--- config.mk ---
export PLATFORM = ihp-sg13g2
export DESIGN_NAME = xy_switch_rr
export DESIGN_NICKNAME = d
export VERILOG_FILES = /design/src/rtl/xy_switch_rr.sv
export SDC_FILE = /design/constraint.sdc
export NUM_CORES = 1
export LEC_CHECK = 0
export ABC_AREA = 1
export BUFFER_PORTS_ARGS = -buffer_cell sg13g2_buf_2
export CAP_MARGIN = 30
export CELL_PAD_IN_SITES_DETAIL_PLACEMENT = 2
export CELL_PAD_IN_SITES_GLOBAL_PLACEMENT = 2
export CORE_MARGIN = 20
export CORE_UTILIZATION = 44
export CTS_CLUSTER_SIZE = 5
export DETAILED_ROUTE_END_ITERATION = 16
export PLACE_DENSITY = 0.86
export SETUP_SLACK_MARGIN = 0.02
export SKIP_LAST_GASP = 1
export SYNTH_ARGS = -nofsm -noshare
export SYNTH_HDL_FRONTEND = slang
export SYNTH_SLANG_ARGS = --single-unit
--- constraint.sdc ---
create_clock -name clk_i -period 3.5 [get_ports clk_i]
set_input_delay 0.525 -clock clk_i [delete_from_list [all_inputs] [get_ports clk_i]]
set_output_delay 0.525 -clock clk_i [all_outputs]
set_load 0.02 [all_outputs]
--- src/rtl/xy_switch_rr.sv ---
// Five-port XY mesh router with a FIFO on each input and a round-robin arbiter on each output.
// Edge ports that face off the mesh are tied off. Packets addressed outside the mesh are discarded.
module xy_switch_rr #(
    parameter int COL_CORD     = 0,
    parameter int ROW_CORD     = 0,
    parameter int MESH_COLS    = 4,
    parameter int MESH_ROWS    = 4,
    parameter int FIFO_DEPTH_W = 3,
    parameter int COL_ADDR_W   = 4,
    parameter int ROW_ADDR_W   = 4,
    parameter int PCKT_DATA_W  = 8,
    parameter int PCKT_W       = COL_ADDR_W + ROW_ADDR_W + PCKT_DATA_W
) (
    input  logic                clk_i,
    input  logic                rst_ni,
    input  logic [4:0]          wr_en_sw_i,
    input  logic [5*PCKT_W-1:0] pckt_sw_i,
    output logic [4:0]          in_fifo_full_o,
    output logic [4:0]          in_fifo_overflow_o,
    output logic [4:0]          drop_o,
    input  logic [4:0]          nxt_fifo_full_i,
    output logic [4:0]          wr_en_sw_o,
    output logic [5*PCKT_W-1:0] pckt_sw_o
);

    localparam int PORT_N  = 5;
    localparam int DEPTH   = 1 << FIFO_DEPTH_W;
    localparam int CNT_W   = FIFO_DEPTH_W + 1;
    localparam int P_RES   = 0;
    localparam int P_NORTH = 1;
    localparam int P_EAST  = 2;
    localparam int P_SOUTH = 3;
    localparam int P_WEST  = 4;

    localparam logic [PORT_N-1:0] PORT_EN = {
        (COL_CORD != 0), (ROW_CORD != MESH_ROWS - 1), (COL_CORD != MESH_COLS - 1),
        (ROW_CORD != 0), 1'b1
    };

    logic [PCKT_W-1:0] head [PORT_N];
    logic [PORT_N-1:0] not_empty;
    logic [PORT_N-1:0] drop_c;
    logic [PORT_N-1:0] pop;
    logic [PORT_N-1:0] req [PORT_N];   // req[input][output]
    logic [PORT_N-1:0] gnt [PORT_N];   // gnt[output][input]

    always_comb begin
        pop = drop_c;
        for (int o = 0; o < PORT_N; o++) begin
            pop = pop | gnt[o];
        end
    end

    // Inputs are push-only: a write strobe is taken when in_fifo_full_o is low,
    // otherwise the packet is lost and flagged; outputs likewise push whenever nxt_fifo_full_i is low.
    for (genvar p = 0; p < PORT_N; p++) begin : g_in
        if (PORT_EN[p]) begin : g_fifo
            logic [PCKT_W-1:0]       mem [DEPTH];
            logic [FIFO_DEPTH_W-1:0] wr_ptr;
            logic [FIFO_DEPTH_W-1:0] rd_ptr;
            logic [CNT_W-1:0]        cnt;
            logic [CNT_W-1:0]        cnt_nxt;
            logic                    full_q;
            logic                    ovf_q;
            logic                    drop_q;
            logic                    push;

            assign push    = wr_en_sw_i[p] & ~full_q;
            assign cnt_nxt = cnt + CNT_W'(push) - CNT_W'(pop[p]);

            always_ff @(posedge clk_i) begin
                if (push) begin
                    mem[wr_ptr] <= pckt_sw_i[p*PCKT_W +: PCKT_W];
                end
            end

            always_ff @(posedge clk_i or negedge rst_ni) begin
                if (!rst_ni) begin
                    wr_ptr <= '0;
                    rd_ptr <= '0;
                    cnt    <= '0;
                    full_q <= 1'b0;
                    ovf_q  <= 1'b0;
                    drop_q <= 1'b0;
                end else begin
                    if (push) begin
                        wr_ptr <= wr_ptr + 1'b1;
                    end
                    if (pop[p]) begin
                        rd_ptr <= rd_ptr + 1'b1;
                    end
                    cnt    <= cnt_nxt;
                    full_q <= (cnt_nxt == CNT_W'(DEPTH));
                    ovf_q  <= wr_en_sw_i[p] & full_q;
                    drop_q <= drop_c[p];
                end
            end

            assign head[p]               = mem[rd_ptr];
            assign not_empty[p]          = (cnt != '0);
            assign in_fifo_full_o[p]     = full_q;
            assign in_fifo_overflow_o[p] = ovf_q;
            assign drop_o[p]             = drop_q;
        end else begin : g_off
            logic unused_port;
            assign unused_port = ^{wr_en_sw_i[p], pckt_sw_i[p*PCKT_W +: PCKT_W], pop[p], drop_c[p]};

            assign head[p]               = '0;
            assign not_empty[p]          = 1'b0;
            assign in_fifo_full_o[p]     = 1'b1;
            assign in_fifo_overflow_o[p] = 1'b0;
            assign drop_o[p]             = 1'b0;
        end
    end

    for (genvar i = 0; i < PORT_N; i++) begin : g_route
        logic [COL_ADDR_W-1:0] dcol;
        logic [ROW_ADDR_W-1:0] drow;
        logic                  off_mesh;
        logic [PORT_N-1:0]     dir;

        assign dcol     = head[i][PCKT_W-1 -: COL_ADDR_W];
        assign drow     = head[i][PCKT_W-COL_ADDR_W-1 -: ROW_ADDR_W];
        assign off_mesh = (32'(dcol) >= MESH_COLS) || (32'(drow) >= MESH_ROWS);

        // X is resolved fully before Y.
        always_comb begin
            dir = '0;
            if (32'(dcol) > COL_CORD) begin
                dir[P_EAST] = 1'b1;
            end else if (32'(dcol) < COL_CORD) begin
                dir[P_WEST] = 1'b1;
            end else if (32'(drow) > ROW_CORD) begin
                dir[P_SOUTH] = 1'b1;
            end else if (32'(drow) < ROW_CORD) begin
                dir[P_NORTH] = 1'b1;
            end else begin
                dir[P_RES] = 1'b1;
            end
        end

        assign drop_c[i] = not_empty[i] & off_mesh;
        assign req[i]    = (not_empty[i] & ~off_mesh) ? (dir & PORT_EN) : '0;
    end

    for (genvar o = 0; o < PORT_N; o++) begin : g_out
        logic [2:0]        rr_ptr;
        logic [2:0]        idx;
        logic [2:0]        gidx;
        logic              found;
        logic [PORT_N-1:0] g;
        logic              v1;
        logic              v2;
        logic [PCKT_W-1:0] d1;
        logic [PCKT_W-1:0] d2;

        // Scan starting at rr_ptr; the first requester found wins.
        always_comb begin
            g     = '0;
            found = 1'b0;
            gidx  = '0;
            idx   = '0;
            if (!nxt_fifo_full_i[o]) begin
                for (int k = 0; k < PORT_N; k++) begin
                    idx = 3'((32'(rr_ptr) + 32'(k)) % PORT_N);
                    if (!found && req[idx][o]) begin
                        found  = 1'b1;
                        gidx   = idx;
                        g[idx] = 1'b1;
                    end
                end
            end
        end

        assign gnt[o] = g;

        always_ff @(posedge clk_i or negedge rst_ni) begin
            if (!rst_ni) begin
                rr_ptr <= '0;
                v1     <= 1'b0;
                d1     <= '0;
                v2     <= 1'b0;
                d2     <= '0;
            end else begin
                if (found) begin
                    rr_ptr <= (gidx == 3'(PORT_N - 1)) ? 3'd0 : gidx + 3'd1;
                    d1     <= head[gidx];
                end
                v1 <= found;
                v2 <= v1;
                if (v1) begin
                    d2 <= d1;
                end
            end
        end

        assign wr_en_sw_o[o]                 = v2;
        assign pckt_sw_o[o*PCKT_W +: PCKT_W] = d2;
    end

endmodule

==> impl_metrics.yaml, run 1 <==
critical_path:
  worst-r2r-setup-slack_ns: 0.21
  r2r_end: "g_in[0].g_fifo.full_q"
  endpoint_kind: "flip-flop"
  arrival_ns: 3.53
  startpoint_type: "flip-flop"
  crit_required_ns: 3.74
  crit_family: "simple AND/OR/NAND/NOR gates"
  max_stage_delay_ns: 0.25
  crit_type: "flip-flop to flip-flop"
  critPathSlowestCell: "dfrbpq_1"
  worstPathMaxFanout: 8
  cp_common_cell: "nand2_1"
  r2r_cells: 27
  rr_startpoint: "g_in[0].g_fifo.rd_ptr[1]"
  crit_buf_inv: 5
route:
  routed_wl_mm: 120
  first_iter_violations: 1100
  vias: 22094
  wire_per_inst_microns: 33.3
  drc: 0
  avgViaCountPerCell: 6.14
  final_antenna_net_count: 0
  dr.pass1.iters: 4
sta:
  drv_fanout: 1
  setup_viol_count_final: 0
  tightestPinTransition_ns: 0.796
  min_period_ns: 3.29
  relSlewSlack_pct: 68.3
  tns_ns: 0
  max_freq_ghz: 0.304
  hold_violations: 0
  maxSlewViolCount: 0
  period_share_pct: 94.0
  fin_ws_ns: 0.209
  skew_ns: 0.0156
outcome:
  outcome: "finished with violations"
  violations: "max-fanout violations"
grt:
  grt_pass1_wl_mm: 179
  overflow: 0
  grt_max_degree: 17
  antenna_found_initial: 0
  grt_pass1_vias: 23523
  track_usage_pct: 11.2
floorplan:
  die-area_sq_um: 135000
  die_height_microns: 368
  design.core.area_sq_um: 105000
  ios: 192
  placement_rows: 85
  initial_utilization_pct: 44.9
  nWellTaps: 0
  fp.dieW_microns: 368
layout:
  multiInputGateArea_sq_um: 17400
  syn_to_final_growth_pct: 20.1
  seq_area_sq_um: 26200
  final_common_cell: "dfrbpq_1"
  nets: 3689
  diodes: 0
  final_cell_count_no_fill: 3601
  final_util_pct: 54.0
  final_cell_mix: "530 x dfrbpq_1, 505 x nand2_1, 386 x tiehi"
  drive_above_1_share_pct: 10.8
  fill_cells: 6384
clock_tree:
  postCtsHoldBufs: 0
  root_buffer: "buf_16"
  cts_max_level: 4
  clock_latency_ns: 0.36
  cts_buffer_depth: 3
  cts_tree: "built"
  cts_sinks: 534
  clk_pin_slew_ns: 0.02
  numCtsBuffers: 124
placement:
  dp_slack_ns: 0.0532
  gp_congestion: 0.524
  place.port_buffers: 115
  hpwl_mm: 84.9
  placed_cells: 3450
power_and_ir_drop:
  leakage_uw: 3.33
  irDropWorstVdd_mv: 15.6
  p_per_area_nw_per_um2: 521
  p_total_uw: 29600
worst_hold_path:
  worstHoldPathCells: 1
  hold_end: "g_out[0].d1[14]"
  worstHoldStart: "g_out[0].d1[14]"
  hold_path_class: "flip-flop to flip-flop"
logic_synthesis:
  ys_top_cells_by_area: "dfrbpq_1 55%, nand2_1 7.8%, o21ai_1 6.6%, nor2_1 4.1%, a21oi_1 4.0%"
  syn_inst: 2933
  yosysSeqAreaShare_pct: 55.4
  synth_seq_cells: 534
  synth_compound_area_share_pct: 14.1
  synth_top_area_share_pct: 55.4
  syn-mean-instance-area_sq_um: 16.1
  synth_xor_area_share_pct: 0.829
  synth_cell_type_count: 36
  yosysWarnings: 1
  synth_comb_area_leader: "simple AND/OR/NAND/NOR gates"
  muxShareOfSynthArea_pct: 1.80
  syn_area_sq_um: 47300
  synth-simple-area-share_pct: 20.0
  yosys.area.top_type: "dfrbpq_1"
run:
  maxCapViolCount: 0
-- worst reg2reg max path, delay by kind of cell, from the launching register on --
| family | cells | stage delay, ns |
|---|---|---|
| simple gates | 21 | 2.29 |
| flops | 1 | 0.25 |
| buf+inv | 5 | 0.47 |
| compound gates | 1 | 0.18 |
-- cell type report --
cell class                      count  share of cell area (%)
Clock inverter                      1                 0.00959
Tie cell                          424                    5.42
Multi-Input combinational cell   1928                    30.7
Clock buffer                      129                    10.3
Timing Repair Buffer              369                    5.23
Inverter                          216                    2.25
Sequential cell                   534                    46.1
-- power breakdown --
group	switching [uW]	internal [uW]	total, uW
Clock	2260	5330	7590
Sequential	1060	11900	13000
Combinational	5960	3040	8990
Total	9280	20300	29600
-- how the worst max path moves through the flow --
stage	start	end	slack, ns	cells after the start
6_report	g_in[0].g_fifo.rd_ptr[1]	g_in[0].g_fifo.full_q	0.21	27
5_1_grt	g_in[0].g_fifo.rd_ptr[1]	g_in[2].g_fifo.full_q	-0.07	26
4_1_cts	g_in[0].g_fifo.rd_ptr[0]	g_in[0].g_fifo.cnt[3]	0.03	26
3_5_place_dp	g_in[2].g_fifo.rd_ptr[0]	g_in[0].g_fifo.full_q	0.05	28
3_3_place_gp	g_in[2].g_fifo.rd_ptr[0]	g_in[2].g_fifo.full_q	0.24	28
2_1_floorplan	g_in[2].g_fifo.rd_ptr[0]	g_in[2].g_fifo.full_q	1.11	29
-- cell usage after synthesis (all sizes together) --
library cell / number
and2: 2
nand2: 559
nand4: 4
nand3: 131
nor4: 5
buf: 253
tielo: 1
dfrbpq: 534
nor3: 27
mux2: 47
a22oi: 46
a21o: 30
nand2b: 98
nand3b: 4
nor2: 289
inv: 216
tiehi: 1
o21ai: 346
xnor2: 20
a21oi: 216
xor2: 7
nor2b: 52
a221oi: 45
-- routing by layer --
metal	GRT usage (%)	wire [microns]	share of wire, %
Metal2	28.8	67100	56
Metal3	16.9	50000	42
Metal4	0.167	2790	2.3
Metal5	0	0	0
-- logic make-up after synthesis --
family	count (synthesis)
and+or+nand+nor	1171
AOI/OAI and AO/OA	683
DFF	534
buffers and inverters	469
muxes	47
xor gates and xnor gates	27
other	2
-- timing repair --
action,4_1_cts,5_1_grt
pin swaps,1,15
endpoints found under the setup margin,2,22
gates resized for setup,1,23
setup buffers,3,18
-- state kept, by name, summed over array words and instances (netlist names) --
signal	flops
g_out.v1	3
g_out.rr_ptr	9
g_in.g_fifo.cnt	12
g_out.d2	48
g_in.g_fifo.mem	384
g_in.g_fifo.ovf_q	3
g_in.g_fifo.wr_ptr	9
g_in.g_fifo.rd_ptr	9
g_out.v2	3
g_out.d1	48
g_in.g_fifo.drop_q	3
g_in.g_fifo.full_q	3
-- metrics by stage --
stage	instance area [sq um]	hold WS, ns
detailed placement	50600	0.271
global route	56800	0.272
global placement	50600	0.265
finish	56800	0.274
CTS	56500	0.278
floorplan	50300	0.191
No activity file was read; power rests on OpenSTA's default activity.
==> run 2, diff against run 1 <==
--- a/config.mk
+++ b/config.mk
@@ -11,10 +11,11 @@
 export CELL_PAD_IN_SITES_DETAIL_PLACEMENT = 2
 export CELL_PAD_IN_SITES_GLOBAL_PLACEMENT = 2
 export CORE_MARGIN = 20
-export CORE_UTILIZATION = 44
+export CORE_UTILIZATION = 40
 export CTS_CLUSTER_SIZE = 5
 export DETAILED_ROUTE_END_ITERATION = 16
-export PLACE_DENSITY = 0.86
+export PLACE_DENSITY_LB_ADDON = 0.1
+export RECOVER_POWER = 50
 export SETUP_SLACK_MARGIN = 0.02
 export SKIP_LAST_GASP = 1
 export SYNTH_ARGS = -nofsm -noshare
==> constraint.sdc (replaced) <==
create_clock -name clk_i -period 3.2 [get_ports clk_i]
set_input_delay 0.48 -clock clk_i [delete_from_list [all_inputs] [get_ports clk_i]]
set_output_delay 0.48 -clock clk_i [all_outputs]
set_load 0.02 [all_outputs]
==> run 2 against run 1 <==
The flow still finishes with violations (max-fanout violations); flip-flop and latch count stayed put; global-route usage is 1.1 points lower; sequential power is 8% higher; clock skew is 0.0048 ns higher; sequential share of layout area is 1.2 points lower; final cell count is 3.3% higher; register-to-register slack worse by 0.08 ns.
==> impl_metrics.yaml, run 2 (synthesis gave the netlist of run 1 again) <==
outcome:
  outcome: "finished with violations"
  violations: "max-fanout violations"
grt:
  antenna_found_initial: 0
  grt_pass1_wl_mm: 175
  grt_pass1_vias: 23657
  track_usage_pct: 10.0
  overflow: 0
  grt_max_degree: 17
critical_path:
  worstPathMaxFanout: 8
  worst-r2r-setup-slack_ns: 0.13
  endpoint_kind: "flip-flop"
  crit_required_ns: 3.42
  crit_type: "flip-flop to flip-flop"
  r2r_cells: 28
  startpoint_type: "flip-flop"
  rr_startpoint: "g_in[0].g_fifo.rd_ptr[0]"
  arrival_ns: 3.29
  r2r_end: "g_in[2].g_fifo.full_q"
  critPathSlowestCell: "dfrbpq_2"
  max_stage_delay_ns: 0.24
worst_hold_path:
  hold_end: "g_out[0].d1[13]"
  hold_path_class: "flip-flop to flip-flop"
  worstHoldPathCells: 1
  worstHoldStart: "g_out[0].d1[13]"
floorplan:
  fp.dieW_microns: 384
  initial_utilization_pct: 40.5
  die_height_microns: 384
  ios: 192
  nWellTaps: 0
  die-area_sq_um: 147000
  placement_rows: 90
  design.core.area_sq_um: 117000
route:
  avgViaCountPerCell: 5.77
  final_antenna_net_count: 0
  dr.pass1.iters: 5
  routedLengthmetal2_mm: 63.3
  wire_per_inst_microns: 31.1
  wl_metal4_mm: 1.49
  metal3_length_mm: 51.0
  drc: 0
  first_iter_violations: 950
  routed_wl_mm: 116
  vias: 21479
layout:
  final_common_cell: "dfrbpq_1"
  diodes: 0
  final_util_pct: 49.9
  reg.largest.list: "g_in.g_fifo.mem x384, g_out.d1 x48, g_out.d2 x48"
  syn_to_final_growth_pct: 23.3
  fill_cells: 7297
  top_register: "g_in.g_fifo.mem"
  largest_register_ffs: 384
  seq_area_sq_um: 26200
  multiInputGateArea_sq_um: 17600
  drive_above_1_share_pct: 11.4
  nets: 3809
  final_cell_count_no_fill: 3721
  finalInstanceArea_sq_um: 58300
  final_cell_mix: "527 x dfrbpq_1, 481 x nand2_1, 386 x tiehi"
clock_tree:
  cts_sinks: 534
  clk_pin_slew_ns: 0.02
  cts_buffer_depth: 3
  cts_max_level: 4
  cts_tree: "built"
  clock_latency_ns: 0.36
  root_buffer: "buf_16"
  postCtsHoldBufs: 0
  numCtsBuffers: 124
power_and_ir_drop:
  p_per_area_nw_per_um2: 567
  leakage_uw: 3.96
  p_total_uw: 33000
  irDropWorstVdd_mv: 24.1
placement:
  hpwl_mm: 87.6
  place.port_buffers: 115
  dpl_cell_area_sq_um: 51500
  gp_congestion: 0.504
  placed_cells: 3535
sta:
  hold_violations: 0
  min_period_ns: 3.07
  period_share_pct: 95.8
  skew_ns: 0.0203
  maxSlewViolCount: 0
  rsz0062_at_grt: "yes"
  drv_fanout: 1
  tightestPinTransition_ns: 0.853
  relSlewSlack_pct: 66.0
  setup_viol_count_final: 0
  max_freq_ghz: 0.326
run:
  maxCapViolCount: 0
-- run 2: critical path, delay by kind of cell, from the launching register on --
family	cells	cell delay (ns)
AO/OA/AOI/OAI	4	0.46
buffers and inverters	8	0.79
AND/OR/NAND/NOR	16	1.44
flip-flops	1	0.24
-- run 2: layout make-up --
type / instances / share of cell area, %
repair buffers: 489 / 7.29
clock inverters: 1 / 0.00934
multi-input cells: 1928 / 30.3
tie cells: 424 / 5.28
flip-flops and latches: 534 / 44.9
clock buffers: 129 / 10.0
inverters: 216 / 2.19
-- run 2: routing by layer --
layer | GRT usage (%) | vias up | part of all wire (%)
Metal2 | 24.7 | 10067 | 55
Metal4 | 0.0454 | 3 | 1.3
Metal5 | 0 | - | 0.0078
Metal1 | - | 11177 | -
Metal3 | 16.3 | 232 | 44
-- run 2: timing repair --
item,CTS,global route
endpoints found under the setup margin,7,28
resized for setup,13,105
hold endpoints to repair,0,0
pin swaps,4,65
setup buffers,7,50
cloned,0,0
-- run 2: worst max-delay path by stage --
stage / startpoint / to / slack (ns)
2_1_floorplan: g_in[2].g_fifo.rd_ptr[0] / g_in[2].g_fifo.full_q / 0.81
3_3_place_gp: g_in[3].g_fifo.rd_ptr[0] / g_in[2].g_fifo.full_q / 0.03
3_5_place_dp: g_in[3].g_fifo.rd_ptr[0] / g_in[2].g_fifo.full_q / -0.07
4_1_cts: g_in[3].g_fifo.rd_ptr[0] / g_in[2].g_fifo.full_q / 0.05
5_1_grt: g_in[0].g_fifo.rd_ptr[0] / g_in[2].g_fifo.cnt[2] / -0.13
6_report: g_in[0].g_fifo.rd_ptr[0] / g_in[2].g_fifo.full_q / 0.13
-- run 2: power breakdown --
part | total, uW | switching, uW | internal [uW]
logic | 10700 | 6700 | 3980
clock network | 8270 | 2440 | 5830
registers | 14100 | 1020 | 13000
-- run 2: stage by stage --
step           TNS [ns]  worst slack, ns  hold slack, ns
2_1_floorplan         0            0.805           0.191
3_3_place_gp          0           0.0307           0.265
3_5_place_dp    -0.0691          -0.0678           0.269
4_1_cts               0           0.0477           0.198
5_1_grt          -0.511           -0.128           0.224
6_report              0            0.134           0.274
==> run 3, diff against run 2 <==
--- a/config.mk
+++ b/config.mk
@@ -10,6 +10,7 @@
 export CAP_MARGIN = 30
 export CELL_PAD_IN_SITES_DETAIL_PLACEMENT = 2
 export CELL_PAD_IN_SITES_GLOBAL_PLACEMENT = 2
+export CORE_ASPECT_RATIO = 0.9
 export CORE_MARGIN = 20
 export CORE_UTILIZATION = 40
 export CTS_CLUSTER_SIZE = 5
==> run 3 against run 2 <==
The flow still finishes with violations (max-fanout violations); critical endpoint unchanged; utilization down 0.41 points; combinational power down 6%; register-to-register slack better by 0.09 ns; sequential power about the same; final cell count down 1.1%; count of clock-buffer cells in the layout unchanged; first-iteration DRC count down 21%; hold slack about the same; die area about the same; critical path type unchanged.
==> impl_metrics.yaml, run 3 (synthesis gave the netlist of run 1 again) <==
placement:
  dpl_cell_area_sq_um: 50900
  gp_congestion: 0.483
  place.port_buffers: 115
  hpwl_mm: 86.6
critical_path:
  rr_startpoint: "g_in[0].g_fifo.rd_ptr[0]"
  arrival_ns: 3.20
  r2r_end: "g_in[2].g_fifo.full_q"
  worst-r2r-setup-slack_ns: 0.22
  endpoint_kind: "flip-flop"
  max_stage_delay_ns: 0.25
  r2r_cells: 29
  critPathSlowestCell: "dfrbpq_2"
  crit_required_ns: 3.42
  cp_common_cell: "nand3_1"
  startpoint_type: "flip-flop"
  crit_type: "flip-flop to flip-flop"
  worstPathMaxFanout: 7
grt:
  overflow: 0
  grt_pass1_wl_mm: 173
  grt_max_degree: 17
  track_usage_pct: 10.0
  antenna_found_initial: 0
  grt_pass1_vias: 23623
layout:
  largest_register_ffs: 384
  reg.largest.list: "g_in.g_fifo.mem x384, g_out.d1 x48, g_out.d2 x48"
  diodes: 0
  final_common_cell: "dfrbpq_1"
  syn_to_final_growth_pct: 21.8
  final_cell_mix: "527 x dfrbpq_1, 502 x nand2_1, 386 x tiehi"
  fill_cells: 7349
  drive_above_1_share_pct: 10.0
  final_util_pct: 49.5
  top_register: "g_in.g_fifo.mem"
  finalInstanceArea_sq_um: 57500
  nets: 3769
power_and_ir_drop:
  clkPwrFrac_pct: 25.5
  comb_power_share_pct: 31.2
  leakage_uw: 3.95
  p_sw_share_pct: 30.7
  irDropWorstVdd_mv: 11.0
  internal_power_uw: 22500
  seqPwrFrac_pct: 43.4
  p_per_area_nw_per_um2: 565
  p_sw_uw: 9970
outcome:
  violations: "max-fanout violations"
  outcome: "finished with violations"
route:
  routed_wl_mm: 115
  first_iter_violations: 752
  dr.pass1.iters: 4
  vias: 21364
  drc: 0
  wire_per_inst_microns: 31.2
  final_antenna_net_count: 0
  avgViaCountPerCell: 5.80
clock_tree:
  root_buffer: "buf_16"
  clk_pin_slew_ns: 0.02
  cts_max_level: 4
  clock_latency_ns: 0.36
  cts_tree: "built"
  cts_buffer_depth: 3
  cts_sinks: 534
  numCtsBuffers: 124
sta:
  hold_violations: 0
  relSlewSlack_pct: 65.0
  drv_fanout: 1
  tightestPinTransition_ns: 0.878
  min_period_ns: 2.98
  setup_viol_count_final: 0
  maxSlewViolCount: 0
  skew_ns: 0.0239
  max_freq_ghz: 0.336
  period_share_pct: 93.1
floorplan:
  design.core.area_sq_um: 116000
  initial_utilization_pct: 40.6
  die_height_microns: 366
  ios: 192
  placement_rows: 85
  die-area_sq_um: 147000
  nWellTaps: 0
  fp.dieW_microns: 402
run:
  maxCapViolCount: 0
worst_hold_path:
  worstHoldPathCells: 1
  worstHoldStart: "g_out[0].d1[8]"
  hold_end: "g_out[0].d1[8]"
  hold_path_class: "flip-flop to flip-flop"
==> run 3: changes by cell type in the layout (fill, tap and decap cells not counted), sizes merged <==
cell,before,now
buf,618,578
==> run 3: critical path, delay by kind of cell (launching register included) <==
kind                   cells  cell delay (ns)
AOI/OAI and AO/OA          1             0.07
buffers and inverters      7             0.69
DFF                        1             0.25
and+or+nand+nor           21             1.84
==> run 3: area by class of cell <==
class | instances | area, sq um | share of cell area (%)
tie | 424 | 3080 | 5.35
sequential | 534 | 26200 | 45.5
multi-input combinational | 1928 | 17500 | 30.4
clock buffer | 129 | 5850 | 10.2
inverter | 216 | 1280 | 2.22
timing repair buffer | 449 | 3680 | 6.39
clock inverter | 1 | 5.44 | 0.00946
==> run 3: metal layers <==
metal	part of all wire, %	routed length [microns]	global-route usage, %	up-vias
Metal5	0.0096	11	0	-
Metal4	1.3	1490	0.157	4
Metal3	45	51900	16.6	188
Metal2	54	61600	24.0	10076
Metal1	-	-	-	11096
==> run 3: how the worst max path moves through the flow <==
stage | start | endpoint | slack, ns
2_1_floorplan | g_in[2].g_fifo.rd_ptr[0] | g_in[2].g_fifo.full_q | 0.81
3_3_place_gp | g_in[0].g_fifo.rd_ptr[0] | g_in[2].g_fifo.full_q | 0.07
3_5_place_dp | g_in[0].g_fifo.rd_ptr[0] | g_in[2].g_fifo.full_q | -0.02
4_1_cts | g_in[3].g_fifo.rd_ptr[1] | g_in[2].g_fifo.full_q | 0.02
5_1_grt | g_in[3].g_fifo.rd_ptr[0] | g_in[2].g_fifo.full_q | -0.09
6_report | g_in[0].g_fifo.rd_ptr[0] | g_in[2].g_fifo.full_q | 0.22
==> run 3: power by group through the flow <==
stage | combinational (uW) | sequential [uW] | clock, uW
final | 10100 | 14100 | 8280
after global placement | 9060 | 14000 | 0
after CTS | 9720 | 14100 | 8330
after detailed placement | 9500 | 14100 | 0
after global routing | 11400 | 14300 | 8610
after floorplan | 6720 | 13800 | 0
==> run 3: stage by stage <==
stage	cells	hold WS, ns	setup slack, ns	setup TNS (ns)	total power (uW)
6_report	3681	0.274	0.222	0	32500
5_1_grt	3681	0.186	-0.0904	-0.231	34300
4_1_cts	3625	0.219	0.0230	0	32200
3_5_place_dp	3487	0.269	-0.0161	-0.0241	23600
3_3_place_gp	3487	0.265	0.0739	0	23100
2_1_floorplan	3355	0.191	0.805	0	20500
==> run 3: timing repair <==
item                                    4_1_cts  5_1_grt
resized for setup                             7       78
endpoints found under the setup margin        5       34
pin swaps                                     4       38
hold buffers                                  0        0
setup buffers                                 8       59
cloned                                        0        0
